<file path="config.mk">
export PLATFORM = asap7
export DESIGN_NAME = register32_8_reader_flat
export DESIGN_NICKNAME = d
export VERILOG_FILES = /design/src/rtl/register32_8_pkg.sv /design/src/rtl/register32_8_reader_if.sv /design/src/rtl/mux8_32.sv /design/src/rtl/register32_8_reader.sv /design/src/flat_wrapper.sv
export SDC_FILE = /design/constraint.sdc
export NUM_CORES = 1
export LEC_CHECK = 0
export BUFFER_PORTS_ARGS = -buffer_cell BUFx2_ASAP7_75t_R
export CAP_MARGIN = 10
export CORE_MARGIN = 2.5
export CORE_UTILIZATION = 55
export CORNER = TC
export DETAILED_ROUTE_END_ITERATION = 6
export GPL_TIMING_DRIVEN = 1
export PLACE_DENSITY = 0.89
export SYNTH_ARGS = -nofsm -noshare
export SYNTH_HDL_FRONTEND = slang
export SYNTH_SLANG_ARGS = --single-unit
</file>
<file path="constraint.sdc">
# times in ps, capacitances in fF
create_clock -name clk -period 600 [get_ports clk]
set_input_delay 120 -clock clk [delete_from_list [all_inputs] [get_ports clk]]
set_output_delay 120 -clock clk [all_outputs]
set_load 1 [all_outputs]
</file>
<file path="src/rtl/register32_8_pkg.sv">
// Shared definitions for the 8 x 32-bit register bank burst reader.
package register32_8_pkg;

  localparam int NUM_REGS = 8;
  localparam int ADDR_W   = 3;
  localparam int LEN_W    = 4;

  typedef enum logic {
    IDLE  = 1'b0,
    BURST = 1'b1
  } state_t;

  // A request length of 0, or anything beyond the bank size, reads the whole bank.
  function automatic logic [LEN_W-1:0] effective_len(input logic [LEN_W-1:0] len);
    if ((len == '0) || (len > LEN_W'(NUM_REGS))) begin
      return LEN_W'(NUM_REGS);
    end
    return len;
  endfunction

endpackage

</file>
<file path="src/rtl/register32_8_reader_if.sv">
// Command and output-stream signals of the burst reader.
interface register32_8_reader_if
  import register32_8_pkg::*;
#(
  parameter int DATA_WIDTH = 32
);
  logic                  rd_req;
  logic                  rd_ready;
  logic [ADDR_W-1:0]     rd_addr;
  logic [LEN_W-1:0]      rd_len;
  logic [DATA_WIDTH-1:0] d_out;
  logic                  d_valid;
  logic                  d_ready;
  logic [ADDR_W-1:0]     d_addr;
  logic                  d_last;
  logic                  busy;

  // Requester / stream consumer side.
  modport master (
    output rd_req, rd_addr, rd_len, d_ready,
    input  rd_ready, d_out, d_valid, d_addr, d_last, busy
  );

  // Reader side.
  modport slave (
    input  rd_req, rd_addr, rd_len, d_ready,
    output rd_ready, d_out, d_valid, d_addr, d_last, busy
  );
endinterface

</file>
<file path="src/rtl/mux8_32.sv">
// Combinational 8:1 word select over the register bank outputs.
module mux8_32
  import register32_8_pkg::*;
#(
  parameter int DATA_WIDTH = 32
) (
  input  logic [ADDR_W-1:0]     sel,
  input  logic [DATA_WIDTH-1:0] d0,
  input  logic [DATA_WIDTH-1:0] d1,
  input  logic [DATA_WIDTH-1:0] d2,
  input  logic [DATA_WIDTH-1:0] d3,
  input  logic [DATA_WIDTH-1:0] d4,
  input  logic [DATA_WIDTH-1:0] d5,
  input  logic [DATA_WIDTH-1:0] d6,
  input  logic [DATA_WIDTH-1:0] d7,
  output logic [DATA_WIDTH-1:0] y
);

  // Pick the register addressed by sel.
  always_comb begin
    y = d0;
    case (sel)
      3'd0: y = d0;
      3'd1: y = d1;
      3'd2: y = d2;
      3'd3: y = d3;
      3'd4: y = d4;
      3'd5: y = d5;
      3'd6: y = d6;
      3'd7: y = d7;
      default: y = d0;
    endcase
  end

endmodule

</file>
<file path="src/rtl/register32_8_reader.sv">
// Burst read sequencer: takes (start address, length) and streams bank words
// one per accepted beat, wrapping 7 -> 0, with full downstream backpressure.
module register32_8_reader
  import register32_8_pkg::*;
#(
  parameter int DATA_WIDTH = 32
) (
  input  logic                  clk,
  input  logic                  reset_n,
  input  logic [DATA_WIDTH-1:0] d_in0,
  input  logic [DATA_WIDTH-1:0] d_in1,
  input  logic [DATA_WIDTH-1:0] d_in2,
  input  logic [DATA_WIDTH-1:0] d_in3,
  input  logic [DATA_WIDTH-1:0] d_in4,
  input  logic [DATA_WIDTH-1:0] d_in5,
  input  logic [DATA_WIDTH-1:0] d_in6,
  input  logic [DATA_WIDTH-1:0] d_in7,
  register32_8_reader_if.slave  bus
);

  state_t                r_state;
  state_t                w_state_next;
  logic [ADDR_W-1:0]     r_ptr;
  logic [LEN_W-1:0]      r_remaining;
  logic [DATA_WIDTH-1:0] r_d_out;
  logic [ADDR_W-1:0]     r_d_addr;
  logic                  r_d_valid;
  logic                  r_d_last;

  logic                  w_rd_ready;
  logic                  w_busy;
  logic                  w_accept;
  logic                  w_beat;
  logic                  w_final;
  logic [LEN_W-1:0]      w_eff_len;
  logic [DATA_WIDTH-1:0] w_cmd_word;
  logic [DATA_WIDTH-1:0] w_ptr_word;

  assign w_eff_len = effective_len(bus.rd_len);
  assign w_accept  = bus.rd_req && w_rd_ready;
  assign w_beat    = r_d_valid && bus.d_ready;
  assign w_final   = w_beat && (r_remaining == '0);

  // First word of a burst comes from the command address.
  mux8_32 #(.DATA_WIDTH(DATA_WIDTH)) u_mux_cmd (
    .sel (bus.rd_addr),
    .d0  (d_in0), .d1 (d_in1), .d2 (d_in2), .d3 (d_in3),
    .d4  (d_in4), .d5 (d_in5), .d6 (d_in6), .d7 (d_in7),
    .y   (w_cmd_word)
  );

  // Subsequent words come from the running pointer.
  mux8_32 #(.DATA_WIDTH(DATA_WIDTH)) u_mux_ptr (
    .sel (r_ptr),
    .d0  (d_in0), .d1 (d_in1), .d2 (d_in2), .d3 (d_in3),
    .d4  (d_in4), .d5 (d_in5), .d6 (d_in6), .d7 (d_in7),
    .y   (w_ptr_word)
  );

  // State register.
  always_ff @(posedge clk or negedge reset_n) begin
    if (!reset_n) begin
      r_state <= IDLE;
    end else begin
      r_state <= w_state_next;
    end
  end

  // Next state and state-decoded outputs; rd_ready depends only on the state.
  always_comb begin
    w_state_next = r_state;
    w_rd_ready   = 1'b0;
    w_busy       = 1'b0;
    case (r_state)
      IDLE: begin
        w_rd_ready = 1'b1;
        if (bus.rd_req) begin
          w_state_next = BURST;
        end
      end
      BURST: begin
        w_busy = 1'b1;
        if (w_final) begin
          w_state_next = IDLE;
        end
      end
      default: begin
        w_state_next = IDLE;
      end
    endcase
  end

  // Pointer, counter and output word: load on accept, advance on each beat, hold on stall.
  always_ff @(posedge clk or negedge reset_n) begin
    if (!reset_n) begin
      r_ptr       <= '0;
      r_remaining <= '0;
      r_d_out     <= '0;
      r_d_addr    <= '0;
      r_d_valid   <= 1'b0;
      r_d_last    <= 1'b0;
    end else if (w_accept) begin
      r_d_out     <= w_cmd_word;
      r_d_addr    <= bus.rd_addr;
      r_d_valid   <= 1'b1;
      r_ptr       <= bus.rd_addr + ADDR_W'(1);
      r_remaining <= w_eff_len - LEN_W'(1);
      r_d_last    <= (w_eff_len == LEN_W'(1));
    end else if (w_beat) begin
      if (r_remaining == '0) begin
        r_d_valid <= 1'b0;
        r_d_last  <= 1'b0;
      end else begin
        r_d_out     <= w_ptr_word;
        r_d_addr    <= r_ptr;
        r_ptr       <= r_ptr + ADDR_W'(1);
        r_remaining <= r_remaining - LEN_W'(1);
        r_d_last    <= (r_remaining == LEN_W'(1));
      end
    end
  end

  assign bus.rd_ready = w_rd_ready;
  assign bus.busy     = w_busy;
  assign bus.d_out    = r_d_out;
  assign bus.d_addr   = r_d_addr;
  assign bus.d_valid  = r_d_valid;
  assign bus.d_last   = r_d_last;

endmodule

</file>
<file path="src/flat_wrapper.sv">
// flat-port wrapper written by rule: the top's interface ports become plain ports
module register32_8_reader_flat import register32_8_pkg::*;
#(
  parameter int DATA_WIDTH = 32
)
  (clk, reset_n, d_in0, d_in1, d_in2, d_in3, d_in4, d_in5, d_in6, d_in7, bus_rd_req, bus_rd_addr, bus_rd_len, bus_d_ready, bus_rd_ready, bus_d_out, bus_d_valid, bus_d_addr, bus_d_last, bus_busy);
  register32_8_reader_if #(.DATA_WIDTH(DATA_WIDTH)) bus_i ();
  input  logic clk;
  input  logic reset_n;
  input  logic [DATA_WIDTH-1:0] d_in0;
  input  logic [DATA_WIDTH-1:0] d_in1;
  input  logic [DATA_WIDTH-1:0] d_in2;
  input  logic [DATA_WIDTH-1:0] d_in3;
  input  logic [DATA_WIDTH-1:0] d_in4;
  input  logic [DATA_WIDTH-1:0] d_in5;
  input  logic [DATA_WIDTH-1:0] d_in6;
  input  logic [DATA_WIDTH-1:0] d_in7;
  input wire logic [$bits(bus_i.rd_req)-1:0] bus_rd_req;
  input wire logic [$bits(bus_i.rd_addr)-1:0] bus_rd_addr;
  input wire logic [$bits(bus_i.rd_len)-1:0] bus_rd_len;
  input wire logic [$bits(bus_i.d_ready)-1:0] bus_d_ready;
  output wire logic [$bits(bus_i.rd_ready)-1:0] bus_rd_ready;
  output wire logic [$bits(bus_i.d_out)-1:0] bus_d_out;
  output wire logic [$bits(bus_i.d_valid)-1:0] bus_d_valid;
  output wire logic [$bits(bus_i.d_addr)-1:0] bus_d_addr;
  output wire logic [$bits(bus_i.d_last)-1:0] bus_d_last;
  output wire logic [$bits(bus_i.busy)-1:0] bus_busy;
  assign bus_i.rd_req = bus_rd_req;
  assign bus_i.rd_addr = bus_rd_addr;
  assign bus_i.rd_len = bus_rd_len;
  assign bus_i.d_ready = bus_d_ready;
  assign bus_rd_ready = bus_i.rd_ready;
  assign bus_d_out = bus_i.d_out;
  assign bus_d_valid = bus_i.d_valid;
  assign bus_d_addr = bus_i.d_addr;
  assign bus_d_last = bus_i.d_last;
  assign bus_busy = bus_i.busy;
  register32_8_reader #(.DATA_WIDTH(DATA_WIDTH)) u_core (.clk(clk), .reset_n(reset_n), .d_in0(d_in0), .d_in1(d_in1), .d_in2(d_in2), .d_in3(d_in3), .d_in4(d_in4), .d_in5(d_in5), .d_in6(d_in6), .d_in7(d_in7), .bus(bus_i));
endmodule
</file>
==> metrics.txt, run 1 <==
die width 18.1 um; total negative setup slack 0 ps; final std cells w/o fill 1213; area grow syn2layout 23.3%; htree depth 2; Die ar. 328 sq um; core footprint 165 sq um; Yosys cell types 39; crit path kind reg2reg; share of the synthesized area in the top cell type 0.181; Antenna diodes 0; most used cell, CP OR3x1; RSZ-0062 raised after global routing no; M2 Wirelength 1040 um; Logic pwr share 0.754; post-route minimum period 452 ps; Final Hold Vio Count 0; routed vias/inst 9.46; cts repair resizes 0; Power Dens Cells 8480 nW/um^2; Worst-path clk slew 32 ps; Place WS 133 ps; hold buffers post-CTS 0; share of layout cells above drive strength 1 0.463; Yosys reg bits 45; vias in the first global route 10000; sequential fraction of the synthesis area 0.181; worst vdd rail ir drop 0.00257 V; worst-margin pin slew 241 ps; die height 18.1 um; Max-Cap Viols 0; Flop pwr share 0.190; Layout Nets 1385; CP max stage cell INVx1; Final Cycle Share 0.754; Placed Cells 1205; Residual DRC 0; status finished clean; Tot Pwr 987 uW; I/O pin cnt 306; CTS max path bufs 2; R2R setup slack 148 ps; Initial DRC Count 471; post-synthesis cell count 834; static leakage 86.5 nW; Int Pwr 551 uW; final count of pins violating max slew 0; detailed placement HPWL 3170 um; vias 11500; worst-skew pair later-pin latency 63 ps; gr ovfl total 0; WHS 56.1 ps; routed length on M3 1720 um; synthesized cell area 94.4 sq um; startpoint types flop; Initial Util 0.572; Core Rows 47; switching share of power 0.442; DRT Pass-1 Iters 4; gpl congestion 0.623; gr usage total 0.150; PnR worst setup slack 148 ps; Clock Root Buffer BUFx4; NetSw 437 uW; largest net degree at the start of global routing 52; YS warnings 1; Finished Cell Area 116 sq um; remaining antenna violation count 0; Crit path arrival time 513 ps; final WL 4350 um; IO buf count 305; CP max stage delay 90 ps; Area after DPL 116 sq um; M4 routed WL 1080 um; clk_skew 4.77 ps; Yosys top cell by area DFFASRHQNx1; Critical Path, Cell by Cell BUFx3 -> INVx1 -> AND2x2 -> AO33x2 -> OR3x1 -> OR3x1 -> OA211x2; cts bufs inserted 5; Max FO, Critical Path 29; CTS tree built; slew margin rel. 0.246; Routed WL per cell 3.59 um; Final setup viols 0; Critical Path End Type flop; fmax 2.21 GHz; Post-CTS Setup Repair Bufs 0; CP required 660 ps; hold crit path type reg2reg; Clk pwr share 0.056; clk sink count 45; first-pass GRT wire length 5990 um; Syn Area/Cell 0.113 sq um; largest cells by area after synthesis DFFASRHQNx1 (18%), AO21x1 (14%), AND2x2 (10%), AO32x1 (9.6%), AO221x1 (8.6%); fin util 0.705
==> state kept, by name, summed over array words and instances, names as in the netlist <==
signal	flops
u_core.bus.d_out	32
u_core.bus.d_addr	3
u_core.r_state	1
u_core.bus.d_last	1
u_core.r_ptr	3
u_core.r_remaining	4
u_core.bus.d_valid	1
==> path summary, 6_finish.rpt <==
path                                      start                    to  depth (start not counted)
hold reg to reg            u_core.bus.d_addr[2]  u_core.bus.d_addr[2]                          1
max in group asynchronous               reset_n   u_core.bus.d_out[6]                          1
setup / recovery                u_core.r_ptr[1]  u_core.bus.d_out[25]                          7
hold / removal             u_core.bus.d_addr[2]  u_core.bus.d_addr[2]                          1
min in group asynchronous               reset_n  u_core.bus.d_out[27]                          1
setup reg to reg                u_core.r_ptr[1]  u_core.bus.d_out[25]                          7
==> critical path, delay by kind of cell (launching register included) <==
family	cells	cell delay, ps
simple gates	3	146
compound gates	2	97
flops	1	60
buf+inv	2	139
==> routing by layer <==
layer,track usage,vias up,part of all wire
M3,0.259,1770,0.40
M4,0.107,340,0.25
M6,0,0,0.00046
M5,0.102,4,0.12
M7,0,-,0
M2,0.280,5565,0.24
M1,-,3791,-
==> cell families after synthesis <==
family / Yosys count / synth area share
xor gates and xnor gates: 3 / 0.00510
AOI/OAI and AO/OA: 400 / 0.480
buffers and inverters: 137 / 0.0976
DFF: 45 / 0.181
and+or+nand+nor: 248 / 0.237
other: 1 / 0.000463
==> Yosys cell counts <==
| cell | n |
|---|---|
| OA21x2 | 15 |
| INVx1 | 48 |
| OA211x2 | 22 |
| AND2x4 | 3 |
| BUFx6f | 6 |
| OR2x2 | 8 |
| AOI22x1 | 2 |
| OAI21x1 | 4 |
| AND2x2 | 113 |
| AOI21x1 | 8 |
| XOR2x2 | 1 |
| AO221x1 | 56 |
| AOI211x1 | 2 |
| AO222x2 | 7 |
| INVx3 | 1 |
| OR4x1 | 16 |
| INVx2 | 3 |
| OR5x1 | 1 |
| OAI22x1 | 1 |
| OR3x1 | 37 |
| NOR2x1 | 6 |
| AND4x1 | 3 |
| DFFASRHQNx1 | 45 |
| AND3x2 | 1 |
| AND5x1 | 1 |
| XNOR2x2 | 2 |
| AND3x1 | 47 |
| AO21x1 | 151 |
| NOR2x2 | 2 |
| TIEHIx1 | 1 |
| BUFx4f | 1 |
| NAND2x1 | 10 |
| BUFx2 | 65 |
| OA222x2 | 1 |
| AO32x1 | 78 |
| BUFx3 | 13 |
| OA22x2 | 9 |
| AO33x2 | 2 |
| AO22x1 | 42 |
==> layout make-up <==
| type | count | area, sq um |
|---|---|---|
| Clock buffer | 5 | 0.510 |
| Clock inverter | 3 | 0.262 |
| Fill cell | 983 | 48.8 |
| Inverter | 52 | 2.36 |
| Multi-Input combinational cell | 651 | 68.1 |
| Sequential cell | 45 | 17.1 |
| Tap cell | 94 | 2.74 |
| Tie cell | 45 | 1.97 |
| Timing Repair Buffer | 318 | 23.4 |
==> placed cells by master, fill, tap and decap left out, types with 6 or more instances in the layout <==
master | Yosys | layout
AND3x1 | 47 | 47
AO222x2 | 7 | 7
AO21x1 | 151 | 150
INVx1 | 48 | 47
BUFx3 | 13 | 13
AO22x1 | 42 | 42
OR2x2 | 8 | 8
OR3x1 | 37 | 37
OR4x1 | 16 | 16
AOI21x1 | 8 | 8
AO221x1 | 56 | 56
OA211x2 | 22 | 22
AO32x1 | 78 | 78
DFFASRHQNx1 | 45 | 45
OA21x2 | 15 | 15
BUFx2 | 65 | 305
OA22x2 | 9 | 9
NAND2x1 | 10 | 10
AND2x2 | 113 | 113
NOR2x1 | 6 | 6
TIEHIx1 | 1 | 45
==> power by group through the flow <==
stage / Combinational (mW) / Clock [mW] / Sequential [mW]
after floorplan: 0.597 / 0 / 0.185
after global placement: 0.721 / 0 / 0.189
after detailed placement: 0.726 / 0 / 0.190
after CTS: 0.728 / 0.0539 / 0.187
after global routing: 0.761 / 0.0562 / 0.189
final: 0.745 / 0.0552 / 0.187
Note: power is estimated with default switching activity, not from simulation.
==> run 2: changes to the inputs <==
--- a/config.mk
+++ b/config.mk
@@ -8,11 +8,11 @@
 export BUFFER_PORTS_ARGS = -buffer_cell BUFx2_ASAP7_75t_R
 export CAP_MARGIN = 10
 export CORE_MARGIN = 2.5
-export CORE_UTILIZATION = 55
+export CORE_UTILIZATION = 51
 export CORNER = TC
 export DETAILED_ROUTE_END_ITERATION = 6
 export GPL_TIMING_DRIVEN = 1
-export PLACE_DENSITY = 0.89
+export PLACE_DENSITY = 0.84
 export SYNTH_ARGS = -nofsm -noshare
 export SYNTH_HDL_FRONTEND = slang
 export SYNTH_SLANG_ARGS = --single-unit
==> constraint.sdc (replaced) <==
# times in ps, capacitances in fF
create_clock -name clk -period 420 [get_ports clk]
set_input_delay 84 -clock clk [delete_from_list [all_inputs] [get_ports clk]]
set_output_delay 84 -clock clk [all_outputs]
set_load 1 [all_outputs]
==> run 2 against run 1 <==
  * Worst setup slack lost 88 ps
  * Sequential power increased by 44%
  * Design area grew 1.4%
  * Critical path depth down 1
  * Routed wire length is 0.25% lower
  * Flip-flop and latch count stayed put
==> metrics.txt, run 2 (same netlist as run 1, synthesis figures left out) <==
final WL 4340 um (-0.25%); Final Hold Vio Count 0 (unchanged); FF+latch area 17.1 sq um (unchanged); crit path kind reg2reg; Final Cycle Share 0.857 (+0.104); IO buf count 305 (unchanged); worst-margin pin slew 237 ps (-4.62 ps); Post-CTS Setup Repair Bufs 0 (unchanged); Power Dens Cells 12100 nW/um^2 (+43%); status finished clean; vias in the first global route 9937 (-0.96%); startpoint types flop; post-route minimum period 360 ps (-92.1 ps); most common cell after layout, fill and taps aside BUFx2; core footprint 179 sq um (+8.6%); cts repair resizes 0 (unchanged); static leakage 88.3 nW (+2.2%); worst-skew pair later-pin latency 63 ps (about the same); Initial Util 0.526 (-0.0452); CTS tree built; Core Rows 49 (+4.3%); first-pass GRT wire length 6050 um (+0.97%); most frequent cells in the layout BUFx2 (305), AO21x1 (150), AND2x2 (113), AO32x1 (78), AO221x1 (56); I/O pin cnt 306 (unchanged); area grow syn2layout 25.0%; Die ar. 346 sq um (+5.6%); Max FO, Critical Path 15 (-48%); Hold Startpoint bus_rd_len[2]; Antenna diodes 0 (unchanged); hold buffers post-CTS 0 (unchanged); Worst-path clk slew 32 ps (about the same); DRT Pass-1 Iters 5 (+1); CTS max path bufs 2 (unchanged); die width 18.6 um (+2.8%); hold crit path type in2reg; RSZ-0062 raised after global routing no; fmax 2.78 GHz (+26%); total negative setup slack 0 ps (unchanged); Fill cells 1022 (+4.0%); routed vias/inst 9.34 (-1.2%); Final setup viols 0 (unchanged); Max-Cap Viols 0 (unchanged); Tot Pwr 1.43 mW (+45%); detailed placement HPWL 3270 um (+3.2%); Critical Path End Type flop; share of layout cells above drive strength 1 0.469 (+0.00570); critical path startpoint u_core.r_ptr[0]; clk_skew 4.17 ps (-0.603 ps); die height 18.6 um (+2.8%); gpl congestion 0.617 (-1.0%); worst vdd rail ir drop 0.00373 V (+45%); Initial DRC Count 475 (+0.85%); clk sink count 45 (unchanged); R2R Path Start u_core.r_ptr[0]; Crit path arrival time 420 ps (-92 ps); CP required 480 ps (-180 ps); htree depth 2 (unchanged); Layout Nets 1397 (+0.87%); Routed WL per cell 3.53 um (-1.6%); remaining antenna violation count 0 (unchanged); slew margin rel. 0.260 (+0.0144); vias 11500 (+0.078%); largest net degree at the start of global routing 59 (+13%); final count of pins violating max slew 0 (unchanged); gr ovfl total 0 (unchanged); cts bufs inserted 5 (unchanged); gr usage total 0.142 (-0.00812); Largest register FFs 32 (unchanged); Clock Root Buffer BUFx4; Multi-input gate area 68.1 sq um (unchanged); Residual DRC 0 (unchanged)
## run 2: worst paths after layout
check,to,slack [ps],cells after the start
max,u_core.bus.d_out[21],60,6
min,u_core.bus.d_last,42,3
max reg2reg,u_core.bus.d_out[21],60,6
min reg2reg,u_core.bus.d_addr[2],57,1
max in group asynchronous,u_core.r_remaining[2],313,1
min in group asynchronous,u_core.bus.d_out[30],54,1
## run 2: power breakdown
part	internal (mW)	total, mW	switching, mW
clock	0.0263	0.0814	0.0551
sequential	0.228	0.270	0.0418
combinational	0.548	1.08	0.530
## run 2: routing by layer
metal | global-route usage | routed length (um) | share of wire | vias to the layer above
M2 | 0.277 | 1070 | 0.25 | 5529
M7 | 0 | 0 | 0 | -
M4 | 0.0935 | 1080 | 0.25 | 306
M6 | 0 | 2 | 0.00046 | 4
M5 | 0.0807 | 434 | 0.10 | 14
M3 | 0.251 | 1750 | 0.40 | 1811
M1 | - | - | - | 3815
## run 2: layout make-up
| type | instances | share of cell area |
|---|---|---|
| inverters | 52 | 0.0200 |
| multi-input cells | 651 | 0.577 |
| flip-flops and latches | 45 | 0.145 |
| repair buffers | 330 | 0.209 |
| clock inverters | 3 | 0.00432 |
| tie cells | 45 | 0.0167 |
| well taps | 98 | 0.0242 |
| clock buffers | 5 | 0.00432 |
## run 2: worst max-delay path, cell delays in order, from the launching register on
cell and delay [ps]:
DFFASRHQNx1 95, BUFx3 45, AND3x1 62, AO32x1 53
AO221x1 31, OR3x1 29, OA211x2 38
## run 2: metrics by stage
step / util / area [sq um] / hold WS (ps) / worst slack [ps] / instances
after floorplan: - / 96.3 / 56.0 / 134 / 878
after global placement: 0.652 / 117 / 58.0 / 50.1 / 1221
after detailed placement: 0.652 / 117 / 59.2 / 46.2 / 1221
after CTS: 0.658 / 118 / 41.5 / 69.3 / 1229
after global routing: 0.658 / 118 / 41.9 / 56.7 / 1229
final: 0.658 / 118 / 41.9 / 59.9 / 1229
==> run 3: changes to the inputs <==
==> constraint.sdc (replaced) <==
# times in ps, capacitances in fF
create_clock -name clk -period 420 [get_ports clk]
set_input_delay 21 -clock clk [delete_from_list [all_inputs] [get_ports clk]]
set_output_delay 21 -clock clk [all_outputs]
set_load 1 [all_outputs]
==> run 3 against run 2 <==
  * Flip-flop and latch count is the same
  * First-iteration DRC count grew 8.4%
  * Via count shrank 0.12%
  * Utilization grew 0.49 points
  * Routed wire length shrank 0.35%
  * Non-clock buffer count grew 14
  * Fmax grew 5.1%
  * Critical path depth is the same
  * Critical path type unchanged
  * Critical endpoint is now u_core.bus.d_out[22]
==> metrics.txt, run 3 (same netlist as run 1, synthesis figures left out) <==
worst-skew pair later-pin latency 63 ps (about the same); Initial DRC Count 515 (+8.4%); Layout Nets 1411 (+1.0%); Clock Root Buffer BUFx4; worst-margin pin slew 228 ps (-8.27 ps); I/O pin cnt 306 (unchanged); WHS 0.553 ps (-41.4 ps); cts bufs inserted 5 (unchanged); core footprint 179 sq um (unchanged); Int Pwr 805 uW (+0.29%); R2R setup slack 77 ps (+17 ps); routed length on M3 1700 um (-2.8%); area grow syn2layout 25.9%; Largest register FFs 32 (unchanged); share of layout cells above drive strength 1 0.475 (+0.00650); Crit path arrival time 403 ps (-17 ps); RSZ-0062 raised after global routing no; Final setup viols 0 (unchanged); Fill cells 1112 (+8.8%); CP required 480 ps (about the same); cts repair resizes 0 (unchanged); Die ar. 346 sq um (unchanged); Hold Startpoint d_in1[23]; Tot Pwr 1.42 mW (-0.28%); total negative setup slack 0 ps (unchanged); Residual DRC 0 (unchanged); R2R Path Start u_core.r_ptr[1]; status finished clean; Placed Cells 1220 (-0.082%); R2R cell count 6 (unchanged); Max-Cap Viols 0 (unchanged); clk_skew 4.35 ps (+0.176 ps); clk sink count 45 (unchanged); Power Dens Cells 12000 nW/um^2 (-1.0%); final count of pins violating max slew 0 (unchanged); Crit Reg-Reg Endpoint u_core.bus.d_out[22]; Clk pwr share 0.058 (about the same); Antenna diodes 0 (unchanged); IO buf count 305 (unchanged); Worst-path clk slew 33 ps (about the same); routed vias/inst 9.22 (-1.2%); CTS max path bufs 2 (unchanged); final std cells w/o fill 1243 (+1.1%); most common cell after layout, fill and taps aside BUFx2; htree depth 2 (unchanged); Routed WL per cell 3.48 um (-1.5%); die height 18.6 um (unchanged); Flop pwr share 0.187 (-0.002); crit path kind reg2reg; CP max stage delay 101 ps (+6 ps); detailed placement HPWL 3290 um (+0.70%); remaining antenna violation count 0 (unchanged); static leakage 89.5 nW (+1.3%); Place WS 86.2 ps (+40.0 ps); die width 18.6 um (unchanged); gr usage total 0.141 (-0.000293); gr ovfl total 0 (unchanged); fmax 2.92 GHz (+5.1%); Core Rows 49 (unchanged); gpl congestion 0.636 (+3.1%); hold crit path type in2reg; Critical Path End Type flop; post-route minimum period 343 ps (-17.3 ps); Max FO, Critical Path 15 (unchanged); hold path cells 4 (+1); most used cell, CP OR3x1; Logic pwr share 0.755 (about the same); NetSw 620 uW (-1.0%); vias in the first global route 9931 (-0.060%); M4 routed WL 1100 um (+1.1%); DRT Pass-1 Iters 4 (-1); CP max stage cell DFFASRHQNx1; Final Cycle Share 0.816 (-0.0413); M2 Wirelength 1080 um (+0.65%); hold endpoint u_core.bus.d_out[23]; first-pass GRT wire length 6010 um (-0.53%); PnR worst setup slack 77.2 ps (+17.3 ps); most frequent cells in the layout BUFx2 (320), AO21x1 (150), AND2x2 (113), AO32x1 (78), AO221x1 (56); Final Hold Vio Count 0 (unchanged); worst vdd rail ir drop 0.00390 V (+4.5%); switching share of power 0.435 (-0.00321); final WL 4330 um (-0.35%); largest net degree at the start of global routing 52 (-12%); startpoint types flop; vias 11500 (-0.12%); slew margin rel. 0.286 (+0.0258); Critical Path, Cell by Cell NOR2x2 -> AND2x2 -> AO32x1 -> OR3x1 -> OR3x1 -> OA211x2; Initial Util 0.526 (unchanged); CTS tree built
-- run 3: changes by cell type in the layout (fill, tap and decap cells not counted), sizes merged --
| cell | delta |
|---|---|
| BUF | +14 |
| CKINVDC | -1 |
| INV | +1 |
-- run 3: area by class of cell --
class | count | area, sq um | share of cell area
multi-input cells | 651 | 68.1 | 0.573
repair buffers | 344 | 25.7 | 0.216
flip-flops and latches | 45 | 17.1 | 0.143
well taps | 98 | 2.86 | 0.0240
inverters | 52 | 2.36 | 0.0199
tie cells | 45 | 1.97 | 0.0166
clock buffers | 5 | 0.510 | 0.00429
clock inverters | 3 | 0.321 | 0.00270
-- run 3: worst max-delay path, delay by kind of cell, from the launching register on --
kind	cells	cell delay (ps)
flip-flops	1	101
AO/OA/AOI/OAI	2	77
AND/OR/NAND/NOR	4	156
-- run 3: routing by layer --
metal,vias to the layer above,share of wire,track usage
M7,-,0,0
M6,2,0.0018,0
M5,10,0.10,0.0813
M2,5512,0.25,0.277
M1,3843,-,-
M3,1813,0.39,0.242
M4,285,0.25,0.103
-- run 3: worst max path at each step --
| stage | from | endpoint | slack (ps) | cells after the start |
|---|---|---|---|---|
| 4_1_cts | u_core.r_ptr[1] | u_core.bus.d_out[6] | 82 | 6 |
| 6_report | u_core.r_ptr[1] | u_core.bus.d_out[22] | 77 | 6 |
| 3_5_place_dp | u_core.r_ptr[1] | u_core.bus.d_out[25] | 86 | 6 |
| 3_3_place_gp | u_core.r_ptr[1] | u_core.bus.d_out[6] | 86 | 6 |
| 2_1_floorplan | u_core.r_state | u_core.bus.d_out[17] | 139 | 7 |
| 5_1_grt | u_core.r_ptr[1] | u_core.bus.d_out[6] | 72 | 6 |
-- run 3: stage by stage --
step	cell area, sq um	util
after detailed placement	117	0.652
final	119	0.663
after global placement	117	0.652
after global routing	119	0.663
after floorplan	96.3	-
after CTS	119	0.662
-- run 3: power by group through the flow --
stage          Clock (mW)  Combinational (mW)  Sequential [mW]
2_1_floorplan           0               0.852            0.264
3_3_place_gp            0                1.04            0.270
3_5_place_dp            0                1.05            0.271
4_1_cts            0.0809                1.06            0.266
5_1_grt            0.0853                1.10            0.269
6_report           0.0828                1.08            0.266
-- run 3: repair_timing --
action                                 4_1_cts  5_1_grt
hold buffers                                13        2
endpoints found under the hold margin       11        2
setup buffers                                0        0
